### src/rtl/pomodoro_pkg.sv
// pomodoro_pkg
//   Shared encodings for the pomodoro sequencer and the elaboration-time
//   helper that turns a length in seconds into a packed BCD {mm,ss} value.
//   No ports; imported by pomodoro_sequencer.
package pomodoro_pkg;

   typedef enum logic [1:0] {
      PH_WORK  = 2'd0,
      PH_SHORT = 2'd1,
      PH_LONG  = 2'd2
   } phase_e;

   typedef enum logic [1:0] {
      ST_IDLE  = 2'd0,
      ST_RUN   = 2'd1,
      ST_PAUSE = 2'd2
   } state_e;

   // Returns {mm_tens, mm_ones, ss_tens, ss_ones}. Inputs up to 5999 s (99:59).
   function automatic logic [15:0] sec_to_bcd(input int unsigned sec);
      int unsigned mm;
      int unsigned ss;
      mm = sec / 60;
      ss = sec % 60;
      return {4'(mm / 10), 4'(mm % 10), 4'(ss / 10), 4'(ss % 10)};
   endfunction

endpackage

### src/rtl/bcd_down_counter.sv
// bcd_down_counter
//   Four-digit BCD mm:ss down-counter, digit radixes (msd..lsd) 10/10/6/10.
//   Ports:
//     clk, rst        clock, async active-high reset (loads RST_VAL)
//     load, load_val  synchronous load, wins over dec
//     dec             decrement by one second with digit borrow
//     value           current {mm,ss} BCD value
//     zero_next       value is 00:01, so the next dec reaches 00:00
module bcd_down_counter #(
   parameter logic [15:0] RST_VAL = 16'h0000
) (
   input  logic        clk,
   input  logic        rst,
   input  logic        load,
   input  logic [15:0] load_val,
   input  logic        dec,
   output logic [15:0] value,
   output logic        zero_next
);

   logic [15:0] cnt_q;
   logic [15:0] cnt_d;
   logic        borrow;

   always_comb begin
      cnt_d  = cnt_q;
      borrow = 1'b0;
      if (load) begin
         cnt_d = load_val;
      end else if (dec) begin
         borrow = 1'b1;
         for (int i = 0; i < 4; i++) begin
            if (borrow) begin
               if (cnt_q[4*i +: 4] == 4'd0) begin
                  // digit 1 is seconds-tens, the only radix-6 digit
                  cnt_d[4*i +: 4] = (i == 1) ? 4'd5 : 4'd9;
               end else begin
                  cnt_d[4*i +: 4] = cnt_q[4*i +: 4] - 4'd1;
                  borrow          = 1'b0;
               end
            end
         end
      end
   end

   always_ff @(posedge clk or posedge rst) begin
      if (rst) cnt_q <= RST_VAL;
      else     cnt_q <= cnt_d;
   end

   assign value     = cnt_q;
   assign zero_next = (cnt_q == 16'h0001);

endmodule

### src/rtl/pomodoro_sequencer.sv
// pomodoro_sequencer
//   Work / short-break / long-break countdown sequencer with BCD display
//   outputs and a BCD completed-session counter.
//   Ports:
//     clk, rst      clock, async active-high reset
//     start_pause   pulse: IDLE->RUN, RUN<->PAUSE
//     skip          pulse: abandon phase, load next phase, go IDLE
//     clr           pulse: synchronous return to reset state
//     mm_bcd/ss_bcd BCD minutes / seconds remaining
//     phase         0=WORK 1=SHORT 2=LONG
//     running       high in RUN
//     sess_bcd      completed work sessions, 4 BCD digits
//     done          one-cycle pulse alongside the 00:00 display
//
//   state    | meaning
//   ---------+-------------------------------------------------------
//   ST_IDLE  | phase time loaded, prescaler at 0, waiting for start
//   ST_RUN   | prescaler counting, one second decremented per tick
//   ST_PAUSE | counting frozen, prescaler value kept for mid-second resume
//
//   end_q marks the single cycle where 00:00 is shown; the next phase is
//   selected and loaded from it, so phase/wcnt change together with mm:ss.
module pomodoro_sequencer
   import pomodoro_pkg::*;
#(
   parameter int unsigned CLK_HZ     = 125_000_000,
   parameter int unsigned WORK_SEC   = 1500,
   parameter int unsigned SHORT_SEC  = 300,
   parameter int unsigned LONG_SEC   = 900,
   parameter int unsigned LONG_EVERY = 4,
   parameter int unsigned AUTO_START = 0
) (
   input  logic        clk,
   input  logic        rst,
   input  logic        start_pause,
   input  logic        skip,
   input  logic        clr,
   output logic [7:0]  mm_bcd,
   output logic [7:0]  ss_bcd,
   output logic [1:0]  phase,
   output logic        running,
   output logic [15:0] sess_bcd,
   output logic        done
);

   localparam logic [15:0] WORK_BCD  = sec_to_bcd(WORK_SEC);
   localparam logic [15:0] SHORT_BCD = sec_to_bcd(SHORT_SEC);
   localparam logic [15:0] LONG_BCD  = sec_to_bcd(LONG_SEC);
   localparam int          PW        = (CLK_HZ > 1) ? $clog2(CLK_HZ) : 1;
   localparam logic [PW-1:0] PRESC_TC  = PW'(CLK_HZ - 1);
   localparam logic [3:0]    WCNT_LAST = 4'(LONG_EVERY - 1);

   state_e        state_q, state_d;
   phase_e        phase_q, phase_d;
   logic [3:0]    wcnt_q, wcnt_d;
   logic [15:0]   sess_q, sess_d;
   logic [PW-1:0] presc_q, presc_d;
   logic          done_q, done_d;
   logic          end_q, end_d;

   logic          cnt_load;
   logic          cnt_dec;
   logic [15:0]   cnt_load_val;
   logic [15:0]   cnt_val;
   logic          cnt_zero_next;
   logic          tick;
   logic [15:0]   sess_inc;
   logic          carry;

   function automatic logic [15:0] phase_time(input phase_e p);
      case (p)
         PH_SHORT: return SHORT_BCD;
         PH_LONG:  return LONG_BCD;
         default:  return WORK_BCD;
      endcase
   endfunction

   bcd_down_counter #(
      .RST_VAL (WORK_BCD)
   ) u_cnt (
      .clk       (clk),
      .rst       (rst),
      .load      (cnt_load),
      .load_val  (cnt_load_val),
      .dec       (cnt_dec),
      .value     (cnt_val),
      .zero_next (cnt_zero_next)
   );

   assign tick = (presc_q == PRESC_TC);

   // 9999 wraps to 0000 because the carry simply falls off the top digit
   always_comb begin
      sess_inc = sess_q;
      carry    = 1'b1;
      for (int i = 0; i < 4; i++) begin
         if (carry) begin
            if (sess_q[4*i +: 4] == 4'd9) begin
               sess_inc[4*i +: 4] = 4'd0;
            end else begin
               sess_inc[4*i +: 4] = sess_q[4*i +: 4] + 4'd1;
               carry              = 1'b0;
            end
         end
      end
   end

   always_comb begin
      state_d      = state_q;
      phase_d      = phase_q;
      wcnt_d       = wcnt_q;
      sess_d       = sess_q;
      presc_d      = presc_q;
      done_d       = 1'b0;
      end_d        = 1'b0;
      cnt_load     = 1'b0;
      cnt_dec      = 1'b0;
      cnt_load_val = WORK_BCD;

      if (clr) begin
         state_d  = ST_IDLE;
         phase_d  = PH_WORK;
         wcnt_d   = '0;
         sess_d   = '0;
         presc_d  = '0;
         cnt_load = 1'b1;
      end else if (skip) begin
         phase_d      = (phase_q == PH_WORK) ? PH_SHORT : PH_WORK;
         state_d      = ST_IDLE;
         presc_d      = '0;
         cnt_load     = 1'b1;
         cnt_load_val = phase_time(phase_d);
      end else if (end_q) begin
         if (phase_q == PH_WORK) begin
            if (wcnt_q == WCNT_LAST) begin
               phase_d = PH_LONG;
               wcnt_d  = '0;
            end else begin
               phase_d = PH_SHORT;
               wcnt_d  = wcnt_q + 4'd1;
            end
         end else begin
            phase_d = PH_WORK;
         end
         cnt_load     = 1'b1;
         cnt_load_val = phase_time(phase_d);
         state_d      = (AUTO_START != 0) ? ST_RUN : ST_IDLE;
      end else if (state_q == ST_RUN) begin
         if (tick && cnt_zero_next) begin
            cnt_dec = 1'b1;
            done_d  = 1'b1;
            end_d   = 1'b1;
            presc_d = '0;
            if (phase_q == PH_WORK) sess_d = sess_inc;
         end else if (start_pause) begin
            // prescaler is frozen as-is so resume continues mid-second
            state_d = ST_PAUSE;
         end else if (tick) begin
            presc_d = '0;
            cnt_dec = 1'b1;
         end else begin
            presc_d = presc_q + 1'b1;
         end
      end else if (start_pause) begin
         state_d = ST_RUN;
      end
   end

   always_ff @(posedge clk or posedge rst) begin
      if (rst) begin
         state_q <= ST_IDLE;
         phase_q <= PH_WORK;
         wcnt_q  <= '0;
         sess_q  <= '0;
         presc_q <= '0;
         done_q  <= 1'b0;
         end_q   <= 1'b0;
      end else begin
         state_q <= state_d;
         phase_q <= phase_d;
         wcnt_q  <= wcnt_d;
         sess_q  <= sess_d;
         presc_q <= presc_d;
         done_q  <= done_d;
         end_q   <= end_d;
      end
   end

   assign mm_bcd   = cnt_val[15:8];
   assign ss_bcd   = cnt_val[7:0];
   assign phase    = phase_q;
   assign running  = (state_q == ST_RUN);
   assign sess_bcd = sess_q;
   assign done     = done_q;

endmodule

### config.mk
export PLATFORM = ihp-sg13g2
export DESIGN_NAME = pomodoro_sequencer
export DESIGN_NICKNAME = d
export VERILOG_FILES = /design/src/rtl/pomodoro_pkg.sv /design/src/rtl/bcd_down_counter.sv /design/src/rtl/pomodoro_sequencer.sv
export SDC_FILE = /design/constraint.sdc
export NUM_CORES = 1
export LEC_CHECK = 0
export ABC_AREA = 1
export BUFFER_PORTS_ARGS = -buffer_cell sg13g2_buf_2
export CAP_MARGIN = 10
export CORE_MARGIN = 22
export CORE_UTILIZATION = 52
export DETAILED_ROUTE_END_ITERATION = 10
export GPL_TIMING_DRIVEN = 0
export MAX_ROUTING_LAYER = Metal4
export PLACE_DENSITY = 0.74
export SKIP_CTS_REPAIR_TIMING = 1
export SLEW_MARGIN = 10
export SYNTH_ARGS = -nofsm -noshare
export SYNTH_HDL_FRONTEND = slang
export SYNTH_SLANG_ARGS = --single-unit
### constraint.sdc
create_clock -name clk -period 2.9 [get_ports clk]
set_clock_uncertainty 0.1 [all_clocks]
set_input_delay 0.29 -clock clk [delete_from_list [all_inputs] [get_ports clk]]
set_output_delay 0.29 -clock clk [all_outputs]
set_load 0.01 [all_outputs]
After elaboration in Yosys (flattened, before gate mapping)
Cells that the tools add are included.
{ "word_totals": {"ff_bits": 68, "in_bits": 5, "output_inout_bits": 36, "word_cells": 157} }
{ "classes": {"addsub": 10, "eq_ne": 17, "n_mux": 86, "n_reduce_logical": 31} }
{ "op_table": {"columns": ["op", "n"], "rows": [
  ["27-bit 2-to-1 mux", 7],
  ["16-bit 2-to-1 mux", 10],
  ["4-bit 2-to-1 mux", 19],
  ["14-bit one-hot mux with 2 select lines", 2],
  ["1-bit 2-to-1 mux", 32],
  ["2-bit 2-to-1 mux", 15],
  ["27-bit by 1-bit adder with 27-bit output, second input constant", 1],
  ["27-bit equality test, second input constant", 1],
  ["2-bit nonzero test", 11],
  ["4-bit by 1-bit adder with 4-bit output, second input constant", 5],
  ["6-bit AND reduction", 3],
  ["16-bit by 1-bit equality test with 1-bit output, second input constant", 1],
  ["4-bit equality test, second input constant", 4],
  ["4-bit logical NOT", 4],
  ["4-bit by 1-bit subtractor with 4-bit output, second input constant", 4],
  ["14-bit 2-to-1 mux", 1],
  ["5-bit nonzero test", 2],
  ["3-bit AND reduction", 3],
  ["2-bit AND reduction", 3],
  ["3-bit nonzero test", 2],
  ["5-bit inequality test, second input constant", 1],
  ["5-bit AND reduction", 1],
  ["2-bit by 1-bit equality test with 1-bit output, second input constant", 2],
  ["4-bit by 2-bit equality test with 1-bit output, second input constant", 1],
  ["9 further kinds", 9]
]} }

Depth between registers and ports, before layout
Gate-level depths: netlist of run 1.
{ "logic_depth": {"word_depth": 19, "ltp_mapped": 14, "mapped_depth_nobuf": 14} }

Cells and area by module
Synthesis of run 1 repeated with hierarchy kept, for this count alone.
{ "hier_totals": {"cells_unflattened": 501, "area_unflattened_um2": 6976.2} }
{ "by_module_without_submodules": {"columns": ["module", "instances", "cells_each", "area_each_um2"], "rows": [
  ["pomodoro_sequencer", 1, 361, 5163.7],
  ["bcd_down_counter", 1, 140, 1812.5]
]} }

Worst setup path before layout of run 1
No wires, ideal clock.
{ "synth_timing": {"path_kind": "reg2reg", "startpoint": "register u_cnt.cnt_q[12] (netlist: u_cnt.value[12])", "endpoint": "register sess_q[8] (netlist: sess_bcd[8])", "t_arrival_ns": 1.361, "required_ns": 2.673, "path_slack_ns": 1.312, "path_stages_with_launch": 13, "path_buffers": 1, "period_less_slack_ns": 1.588, "cell_sequence": "dfrbpq_1 nor3_2 inv_1 nor2_1 inv_1 nor4_2 nand4_1 nand2_2 nand2_2 nor2b_2 buf_4 nand3_1 o21ai_1"} }
{ "synth_between": {"elab_chain_cells": 4} }
{ "synth_lines": {"columns": ["item", "line_no", "source"], "rows": [
  ["from (decl)", "bcd_down_counter.sv:21", "logic [15:0] cnt_q;"],
  ["from (signal assigned)", "bcd_down_counter.sv:48", "else cnt_q <= cnt_d;"],
  ["16-bit by 1-bit equality test with 1-bit output", "bcd_down_counter.sv:52", "assign zero_next = (cnt_q == 16'h0001);"],
  ["1-bit logical AND", "pomodoro_sequencer.sv:149", "if (tick && cnt_zero_next) begin"],
  ["2-bit nonzero test (no source line)", null, null],
  ["6-bit AND reduction (no source line)", null, null],
  ["to (signal assigned)", "pomodoro_sequencer.sv:182", "sess_q <= sess_d;"],
  ["to (decl)", "pomodoro_sequencer.sv:56", "logic [15:0] sess_q, sess_d;"]
]} }
Every way passes these cells.
A chain may end at the register's enable or synchronous reset.

Worst setup path after layout of run 1
{ "layout_timing": {"startpoint": "register u_cnt.cnt_q[13] (netlist: u_cnt.value[13])", "endpoint": "register presc_q[7]"} }
{ "layout_between": {"elab_chain_cells": 7, "elab_cells_between_ends": 9, "cone_classes": "eq/ne (2); mux (5); reduce/logical (2)"} }
{ "layout_lines": {"columns": ["item", "line_no", "source"], "rows": [
  ["16-bit by 1-bit equality test with 1-bit output *", "bcd_down_counter.sv:52", null],
  ["1-bit logical AND *", "pomodoro_sequencer.sv:149", null],
  ["27-bit 2-to-1 mux", "pomodoro_sequencer.sv:149", null],
  ["27-bit 2-to-1 mux", "pomodoro_sequencer.sv:148", "end else if (state_q == ST_RUN) begin"],
  ["27-bit 2-to-1 mux", "pomodoro_sequencer.sv:133", "end else if (end_q) begin"],
  ["27-bit 2-to-1 mux", "pomodoro_sequencer.sv:127", "end else if (skip) begin"],
  ["27-bit 2-to-1 mux", "pomodoro_sequencer.sv:120", "if (clr) begin"],
  ["to (signal assigned)", "pomodoro_sequencer.sv:183", "presc_q <= presc_d;"],
  ["to (decl)", "pomodoro_sequencer.sv:57", "logic [PW-1:0] presc_q, presc_d;"]
]} }
Every way passes the cells marked *; elsewhere a longest branch is shown, timed or not. The select of a mux whose other input is x is not followed.

==> results of run 1 <==
## path summary, 6_finish.rpt
path / startpoint / end / slack (ns) / cells past startpoint
hold reg to reg: u_cnt.value[7] / u_cnt.value[7] / 0.18 / 2
hold / removal: start_pause / state_q[1] / 0.05 / 2
setup / recovery: u_cnt.value[13] / presc_q[7] / 0.67 / 13
setup reg to reg: u_cnt.value[13] / presc_q[7] / 0.67 / 13
min in group asynchronous: rst / u_cnt.value[7] / 0.20 / 3
max in group asynchronous: rst / u_cnt.value[4] / 1.92 / 5
## layout make-up
| class | instances | area, um2 | area share, % |
|---|---|---|---|
| inverters | 76 | 417.3 | 5.581 |
| repair buffers | 58 | 493.5 | 6.600 |
| flip-flops and latches | 68 | 3331 | 44.55 |
| plain buffers | 6 | 54.43 | 0.7280 |
| clock inverters | 12 | 65.32 | 0.8736 |
| clock buffers | 17 | 391.9 | 5.241 |
| multi-input cells | 306 | 2723 | 36.42 |
## state kept, by name, summed over array words and instances, names as in the netlist
register     count
presc_q         27
sess_bcd        16
u_cnt.value     16
wcnt_q           4
phase            2
state_q          2
end_q            1
## metrics by stage
step / setup slack (ns) / cells / cell area, um2
after floorplan: 1.114 / 456 / 6526
final: 0.6734 / 543 / 7477
after global placement: 0.6017 / 496 / 6889
after CTS: 0.7085 / 543 / 7477
after global routing: 0.4920 / 543 / 7477
after detailed placement: 0.6832 / 514 / 7020
## cell usage after synthesis, types with 4 or more instances
cell type	n
nand2b_1	4
nand3_1	21
nor2_1	48
nor3_1	31
xor2_1	4
nand2_2	9
o21ai_1	37
nor3_2	4
nand4_1	8
nand2_1	73
a22oi_1	4
inv_1	74
nor2b_1	9
a21oi_1	34
dfrbpq_1	68
## routing by layer
metal	wire (um)	vias to the layer above	track usage, %
Metal1	-	1697	-
Metal5	0	-	-
Metal3	4831	58	10.35
Metal2	6211	1430	17.88
Metal4	281	0	0.03824
## where the power goes
group / internal, uW / switching, uW
combinational: 99.8 / 160
clock: 427 / 267
sequential: 1360 / 39.2
## critical path, cell delays in order, from the launching register on
cell      delay [ns]
dfrbpq_1        0.22
inv_2           0.06
nor3_2          0.10
inv_1           0.07
nor2_1          0.09
inv_1           0.09
nor4_2          0.18
nand2_1         0.13
a21oi_1         0.26
nor2_1          0.24
inv_2           0.15
buf_2           0.12
buf_1           0.17
a22oi_1         0.11
## cell families after synthesis
logic type	after synthesis
and+or+nand+nor	220
xor gates and xnor gates	7
buffers and inverters	82
AOI/OAI and AO/OA	79
DFF	68
==> out/qor.yml, run 1 <==
timing:
  fin_tns_setup_ns: 0
  setup_viol: 0
  max_slew_margin_pct: 86.62
  max_freq_mhz: 449.1
  min_period_ns: 2.227
  whs_ns: 0.05029
  finalCritPeriodShare_pct: 76.78
  drv_slew: 0
  tightest_slew_ns: 0.3354
  final_hold_viol_count: 0
  drv_fanout: 1
  rsz0062_at_grt: "no"
finish:
  final_common_cell: "inv_1"
  syn_to_final_growth_pct: 14.57
  final_cell_mix: "inv_1 (86), nand2_1 (73), dfrbpq_1 (68), nor2_1 (48), buf_2 (42)"
  n_fill_cell: 684
  finalNetCount: 538
  drive_gt1_share_pct: 14.92
  diodes: 0
  fin_util_pct: 60.99
floorplan:
  rows: 29
  die-width_um: 156.0
  die_area_um2: 24350
  coreArea_um2: 12260
  ios: 41
  die_h_um: 156.0
  well_tap_count: 0
  start_util_pct: 53.23
logic_synthesis:
  synth_area_leaders: "dfrbpq_1 (51%), nand2_1 (8.1%), inv_1 (6.2%), nor2_1 (5.3%), o21ai_1 (5.1%)"
  synth_seq_cells: 68
  synth_top_cell_area_share_pct: 51.04
  synth_compound_area_share_pct: 11.37
  syn_avg_cell_area_um2: 14.31
  synth-simple-area-share_pct: 28.80
  seq_area_frac_synth_pct: 51.04
  synth_xor_area_share_pct: 1.557
  post_synth_num_cell_types: 28
  synth_top_cell_by_area: "dfrbpq_1"
  synth_comb_area_leader: "simple AND/OR/NAND/NOR gates"
  syn_area_um2: 6526
  synthCells: 456
  synthMuxAreaShare_pct: 0
  synth_ff_type: "dfrbpq_1"
  ys_warn_count: 1
  synth_fp_nets: 461
power_and_ir_drop:
  power_uw: 2352
  power_density_nw_per_um2: 314.6
  ir_drop_v: 0.003013
  p_leak_uw: 0.3272
clocking:
  clk_latency_ns: 0.33
  htree_levels: 4
  clkTransAtPathRegs_ns: 0.03
  cts_sinks: 68
  cts_buffers: 17
  cts_tree: "done"
  cts_buffer_depth: 2
  ctsRootBufferMaster: "buf_4"
grt:
  grt_pass1_wl_um: 19110
  grt_pass1_vias: 3244
  overflow: 0
  antenna_found_initial: 0
  grtUsageTotal_pct: 9.510
  grt_start_max_net_pins: 17
worst_setup_path:
  crit_type: "flip-flop to flip-flop"
  cp.required_ns: 3.00
  critPathCaptureType: "flip-flop"
  arrival_ns: 2.32
  start_kind: "flip-flop"
  worstPathMaxFanout: 8
detailed_routing:
  wl_per_cell_um: 20.85
  firstDrtPassIters: 4
  via_per_inst: 5.866
  drt-total-wl_um: 11320
  drcViolationCount: 0
  ant_nets: 0
  vias: 3185
  drt-initial-drc-count: 106
run:
  drv_cap: 0
outcome:
  status: "finished, violations left"
  violations: "max-fanout violations"
min_path:
  hold_class: "input port to flip-flop"
placed_design:
  port_buffers: 40
  place.gp.congestion: 0.6277
  dp_hpwl_um: 8766
Note: power is estimated with default switching activity, not from simulation.
==> run 2, diff against run 1 <==
Clock period 2.9 ns to 2.3 ns, I/O delays scaled along.
==> run 2 against run 1 <==
Net effect:
- the flow still finishes with violations (max-fanout violations)
- worst setup slack got worse by 0.44 ns
- non-clock buffer count up 5
- fmax increased by 7.6%
- wire length up 0.64%
- combinational power increased by 27%
- register-to-register slack got worse by 0.44 ns
- die area stayed put
- clock power is 26% higher
- critical path type unchanged
- critical endpoint unchanged
==> out/qor.yml, run 2 (synthesis gave the netlist of run 1 again) <==
grt:
  overflow: 0  # unchanged
  antenna_found_initial: 0  # unchanged
  grt_start_max_net_pins: 17  # unchanged
  grt_pass1_vias: 3244  # unchanged
  grt_pass1_wl_um: 19110  # unchanged
  grtUsageTotal_pct: 9.510  # unchanged
finish:
  regMostFlops: "presc_q"  # unchanged
  largest_reg_flops: 27  # unchanged
  register_area_um2: 3331  # unchanged
  multi_input_area_um2: 2729  # was 2723 um2
  layout.cells.non_filler: 548  # was 543
  syn_to_final_growth_pct: 15.51  # was 14.57%
  finalNetCount: 543  # was 538
  n_fill_cell: 680  # was 684
  final_cell_mix: "inv_1 (86), nand2_1 (73), dfrbpq_1 (68), nor2_1 (48), buf_2 (43)"  # was inv_1 (86), nand2_1 (73), dfrbpq_1 (68), nor2_1 (48), buf_2 (42)
  diodes: 0  # unchanged
  final_common_cell: "inv_1"  # unchanged
  drive_gt1_share_pct: 15.15  # was 14.92%
min_path:
  min_from: "skip"  # was start_pause
  min_to: "phase[1]"  # was state_q[1]
  hold_class: "input port to flip-flop"  # unchanged
  holdPathStages: 4  # was 2
detailed_routing:
  wl_per_cell_um: 20.80  # was 20.85 um
  ant_nets: 0  # unchanged
  drt-initial-drc-count: 119  # was 106
  firstDrtPassIters: 4  # unchanged
  drcViolationCount: 0  # unchanged
  vias: 3216  # was 3,185
  drt-total-wl_um: 11400  # was 11,320 um
  via_per_inst: 5.869  # was 5.866
worst_setup_path:
  r2r-end: "presc_q[7]"  # unchanged
  arrival_ns: 2.17  # was 2.32 ns
  cp.required_ns: 2.40  # was 3.00 ns
  regToRegSetupSlack_ns: 0.23  # was 0.67 ns
  crit_type: "flip-flop to flip-flop"  # unchanged
  startpoint: "u_cnt.value[13]"  # unchanged
  worstPathMaxFanout: 8  # unchanged
  r2r-start: "u_cnt.value[13]"  # unchanged
  critPathCaptureType: "flip-flop"  # unchanged
  start_kind: "flip-flop"  # unchanged
  rr_worst_depth: 13  # unchanged
power_and_ir_drop:
  power_density_nw_per_um2: 393.8  # was 314.6 nW/um2
  power_uw: 2969  # was 2352 uW
  ir_drop_v: 0.003794  # was 0.003013 V
  p_leak_uw: 0.3246  # was 0.3272 uW
timing:
  whs_ns: 0.05560  # was 0.05029 ns
  rsz0062_at_grt: "no"  # unchanged
  max_freq_mhz: 483.1  # was 449.1 MHz
  max_slew_margin_pct: 86.85  # was 86.62%
  drv_slew: 0  # unchanged
  setup_viol: 0  # unchanged
  final_hold_viol_count: 0  # unchanged
  tightest_slew_ns: 0.3297  # was 0.3354 ns
  fin_tns_setup_ns: 0  # unchanged
  finalCritPeriodShare_pct: 90.00  # was 76.78%
  drv_fanout: 1  # unchanged
  min_period_ns: 2.070  # was 2.227 ns
floorplan:
  die-width_um: 156.0  # unchanged
  start_util_pct: 53.23  # unchanged
  well_tap_count: 0  # unchanged
  rows: 29  # unchanged
  die_h_um: 156.0  # unchanged
  die_area_um2: 24350  # unchanged
  coreArea_um2: 12260  # unchanged
  ios: 41  # unchanged
clocking:
  ctsRootBufferMaster: "buf_4"  # unchanged
  cts_buffer_depth: 2  # unchanged
  clkTransAtPathRegs_ns: 0.03  # about the same
  clk_latency_ns: 0.33  # about the same
  cts_buffers: 17  # unchanged
  htree_levels: 4  # unchanged
  cts_sinks: 68  # unchanged
  cts_tree: "done"  # unchanged
placed_design:
  dp_hpwl_um: 8766  # unchanged
  port_buffers: 40  # unchanged
  place.gp.congestion: 0.6277  # unchanged
  dp.cells: 514  # unchanged
outcome:
  status: "finished, violations left"  # unchanged
  violations: "max-fanout violations"  # unchanged
run:
  drv_cap: 0  # unchanged
-- run 2: how the worst max path moves through the flow --
stage / to / slack, ns / depth (start not counted)
finish: presc_q[7] / 0.23 / 13
global route: presc_q[10] / 0.05 / 13
CTS: presc_q[7] / 0.11 / 13
detailed placement: presc_q[7] / 0.12 / 12
global placement: presc_q[24] / 0.06 / 2
floorplan: end_q / 0.57 / 1
-- run 2: cell type report --
class | count | area share (%)
Buffer | 6 | 0.7220
Clock buffer | 17 | 5.199
Clock inverter | 12 | 0.8664
Inverter | 76 | 5.536
Multi-Input combinational cell | 306 | 36.20
Sequential cell | 68 | 44.19
Timing Repair Buffer | 63 | 7.292
-- run 2: worst max-delay path, stage by stage, from the launching register on --
cell and delay (ns):
dfrbpq_1 0.22, inv_2 0.06, nor3_2 0.10, inv_1 0.07, nor2_1 0.09, inv_1 0.09, nor4_2 0.17, nand2_1 0.14
a21oi_2 0.16, nor2_1 0.18, inv_2 0.14, buf_2 0.12, buf_1 0.17, a22oi_1 0.12
-- run 2: report_power, final --
part / internal [uW] / switching [uW]
clock network: 539 / 337
logic: 128 / 203
registers: 1710 / 49.4
-- run 2: stage by stage --
step / setup WS, ns / util, % / cell area [um2]
floorplan: 0.5745 / - / 6526
global placement: 0.06165 / 56.19 / 6889
detailed placement: 0.1225 / 57.26 / 7020
CTS: 0.1085 / 60.99 / 7477
global route: 0.04870 / 61.49 / 7539
finish: 0.2300 / 61.49 / 7539
-- run 2: metal layers --
| metal | track usage, % | vias up | wire (um) | part of all wire (%) |
|---|---|---|---|---|
| Metal2 | 17.88 | 1461 | 6283 | 55 |
| Metal1 | - | 1705 | - | - |
| Metal4 | 0.03824 | 0 | 212 | 1.9 |
| Metal3 | 10.35 | 50 | 4900 | 43 |
| Metal5 | - | - | 0 | 0 |
==> run 3, diff against run 2 <==
==> constraint.sdc (replaced) <==
create_clock -name clk -period 2.3 [get_ports clk]
set_clock_uncertainty 0.1 [all_clocks]
set_input_delay 0.46 -clock clk [delete_from_list [all_inputs] [get_ports clk]]
set_output_delay 0.46 -clock clk [all_outputs]
set_load 0.01 [all_outputs]
==> run 3 against run 2 <==
Net effect:
- combinational power is essentially flat
- final cell count decreased by 0.36%
- largest cell class unchanged
- register-to-register slack barely moved
- design area decreased by 0.43%
- fmax is essentially flat
- non-clock buffer count shrank 2
- total power about the same
- sequential share of layout area grew 0.19 points
- largest power group unchanged
- the run still ends with max-fanout violations unresolved
- count of clock-buffer cells in the layout unchanged
- first-iteration DRC count grew 11%
==> out/qor.yml, run 3 (synthesis gave the netlist of run 1 again) <==
clocking:
  cts_buffers: 17  # unchanged
  cts_buffer_depth: 2  # unchanged
  htree_levels: 4  # unchanged
  clkTransAtPathRegs_ns: 0.03  # about the same
  cts_sinks: 68  # unchanged
  cts_tree: "done"  # unchanged
  ctsRootBufferMaster: "buf_4"  # unchanged
  clk_latency_ns: 0.33  # about the same
grt:
  grt_use_metal4_pct: 0.03824  # unchanged
  grt_pass1_wl_um: 19110  # unchanged
  use_metal2_pct: 17.88  # unchanged
  gr-max-usage-layer: "Metal2"  # unchanged
  metal3_usage_pct: 10.35  # unchanged
  overflow: 0  # unchanged
  grt_pass1_vias: 3244  # unchanged
  antenna_found_initial: 0  # unchanged
  grt_start_max_net_pins: 17  # unchanged
  grtUsageTotal_pct: 9.510  # unchanged
min_path:
  hold_class: "flip-flop to flip-flop"  # was input port to flip-flop
  min_from: "u_cnt.value[7]"  # was skip
  min_to: "u_cnt.value[7]"  # was phase[1]
  holdPathStages: 2  # was 4
floorplan:
  start_util_pct: 53.23  # unchanged
  die-width_um: 156.0  # unchanged
  well_tap_count: 0  # unchanged
  coreArea_um2: 12260  # unchanged
  ios: 41  # unchanged
  die_h_um: 156.0  # unchanged
  rows: 29  # unchanged
  die_area_um2: 24350  # unchanged
detailed_routing:
  drt-metal2-wl_um: 6223  # was 6283 um
  wl_per_cell_um: 20.81  # was 20.80 um
  drt-total-wl_um: 11360  # was 11,400 um
  wl_metal3_um: 4864  # was 4900 um
  vias: 3204  # was 3,216
  dr_wl_metal4_um: 273  # was 212 um
  drcViolationCount: 0  # unchanged
  firstDrtPassIters: 5  # was 4
  drt-initial-drc-count: 132  # was 119
  ant_nets: 0  # unchanged
  via_per_inst: 5.868  # was 5.869
timing:
  max_freq_mhz: 482.8  # was 483.1 MHz
  whs_ns: 0.1816  # was 0.05560 ns
  rsz0062_at_grt: "no"  # unchanged
  max_slew_margin_pct: 86.87  # was 86.85%
  drv_fanout: 1  # unchanged
  tightest_slew_ns: 0.3293  # was 0.3297 ns
  finalCritPeriodShare_pct: 90.05  # was 90.00%
  final_hold_viol_count: 0  # unchanged
  setup_viol: 0  # unchanged
  drv_slew: 0  # unchanged
  min_period_ns: 2.071  # was 2.070 ns
placed_design:
  place.gp.congestion: 0.6277  # unchanged
  port_buffers: 40  # unchanged
  dp_hpwl_um: 8766  # unchanged
  dp.cells: 514  # unchanged
worst_setup_path:
  rr_worst_depth: 12  # was 13
  worstPathMaxFanout: 8  # unchanged
  cp.required_ns: 2.40  # about the same
  critPathCaptureType: "flip-flop"  # unchanged
  crit_type: "flip-flop to flip-flop"  # unchanged
  r2r-end: "presc_q[7]"  # unchanged
  start_kind: "flip-flop"  # unchanged
  regToRegSetupSlack_ns: 0.23  # about the same
  r2r-start: "u_cnt.value[12]"  # was u_cnt.value[13]
  arrival_ns: 2.17  # about the same
outcome:
  violations: "max-fanout violations"  # unchanged
  status: "finished, violations left"  # unchanged
power_and_ir_drop:
  p_leak_uw: 0.3257  # was 0.3246 uW
  power_density_nw_per_um2: 395.2  # was 393.8 nW/um2
  ir_drop_v: 0.003797  # was 0.003794 V
  power_uw: 2966  # was 2969 uW
finish:
  finalNetCount: 541  # was 543
  n_fill_cell: 683  # was 680
  syn_to_final_growth_pct: 15.01  # was 15.51%
  largest_reg_flops: 27  # unchanged
  diodes: 0  # unchanged
  drive_gt1_share_pct: 15.20  # was 15.15%
  regMostFlops: "presc_q"  # unchanged
  final_common_cell: "inv_1"  # unchanged
  final_cell_mix: "inv_1 (86), nand2_1 (73), dfrbpq_1 (68), nor2_1 (48), buf_2 (43)"  # unchanged
  layout.cells.non_filler: 546  # was 548
run:
  drv_cap: 0  # unchanged
## run 3: report_power, final
| part | switching [uW] | internal (uW) |
|---|---|---|
| clock | 337 | 539 |
| combinational | 202 | 126 |
| sequential | 49.4 | 1710 |
## run 3: through the flow
stage	TNS (ns)	area, um2	setup slack [ns]	utilization [%]
floorplan	0	6526	0.3445	-
global placement	-10.33	6889	-0.1683	56.19
detailed placement	-0.5466	7020	-0.08675	57.26
CTS	0	7477	0.1085	60.99
global route	0	7506	0.04870	61.23
finish	0	7506	0.2289	61.23
## run 3: worst max path at each step
stage                    start           to  slack (ns)  cells past startpoint
2_1_floorplan              rst        end_q        0.34                      1
3_3_place_gp               rst  presc_q[24]       -0.17                      2
3_5_place_dp               clr   presc_q[8]       -0.09                     10
4_1_cts        u_cnt.value[13]   presc_q[7]        0.11                     13
5_1_grt        u_cnt.value[13]  presc_q[10]        0.05                     13
6_report       u_cnt.value[12]   presc_q[7]        0.23                     12
## run 3: area by class of cell
| class | instances | area, um2 | area share [%] |
|---|---|---|---|
| sequential | 68 | 3331 | 44.38 |
| multi-input combinational | 306 | 2729 | 36.35 |
| timing repair buffer | 61 | 517.1 | 6.889 |
| inverter | 76 | 417.3 | 5.560 |
| clock buffer | 17 | 391.9 | 5.221 |
| clock inverter | 12 | 65.32 | 0.8702 |
| buffer | 6 | 54.43 | 0.7252 |
## run 3: layer usage
| layer | vias up | share of wire (%) |
|---|---|---|
| Metal1 | 1701 | - |
| Metal2 | 1451 | 55 |
| Metal5 | - | 0 |
| Metal4 | 0 | 2.4 |
| Metal3 | 52 | 43 |
## run 3: worst max-delay path: stages (launching register included)
cell      delay [ns]
dfrbpq_1        0.24
nor3_2          0.14
inv_1           0.07
nor2_1          0.09
inv_1           0.09
nor4_2          0.17
nand2_1         0.14
a21oi_2         0.17
nor2_1          0.19
inv_2           0.14
buf_2           0.12
buf_1           0.17
a22oi_1         0.11
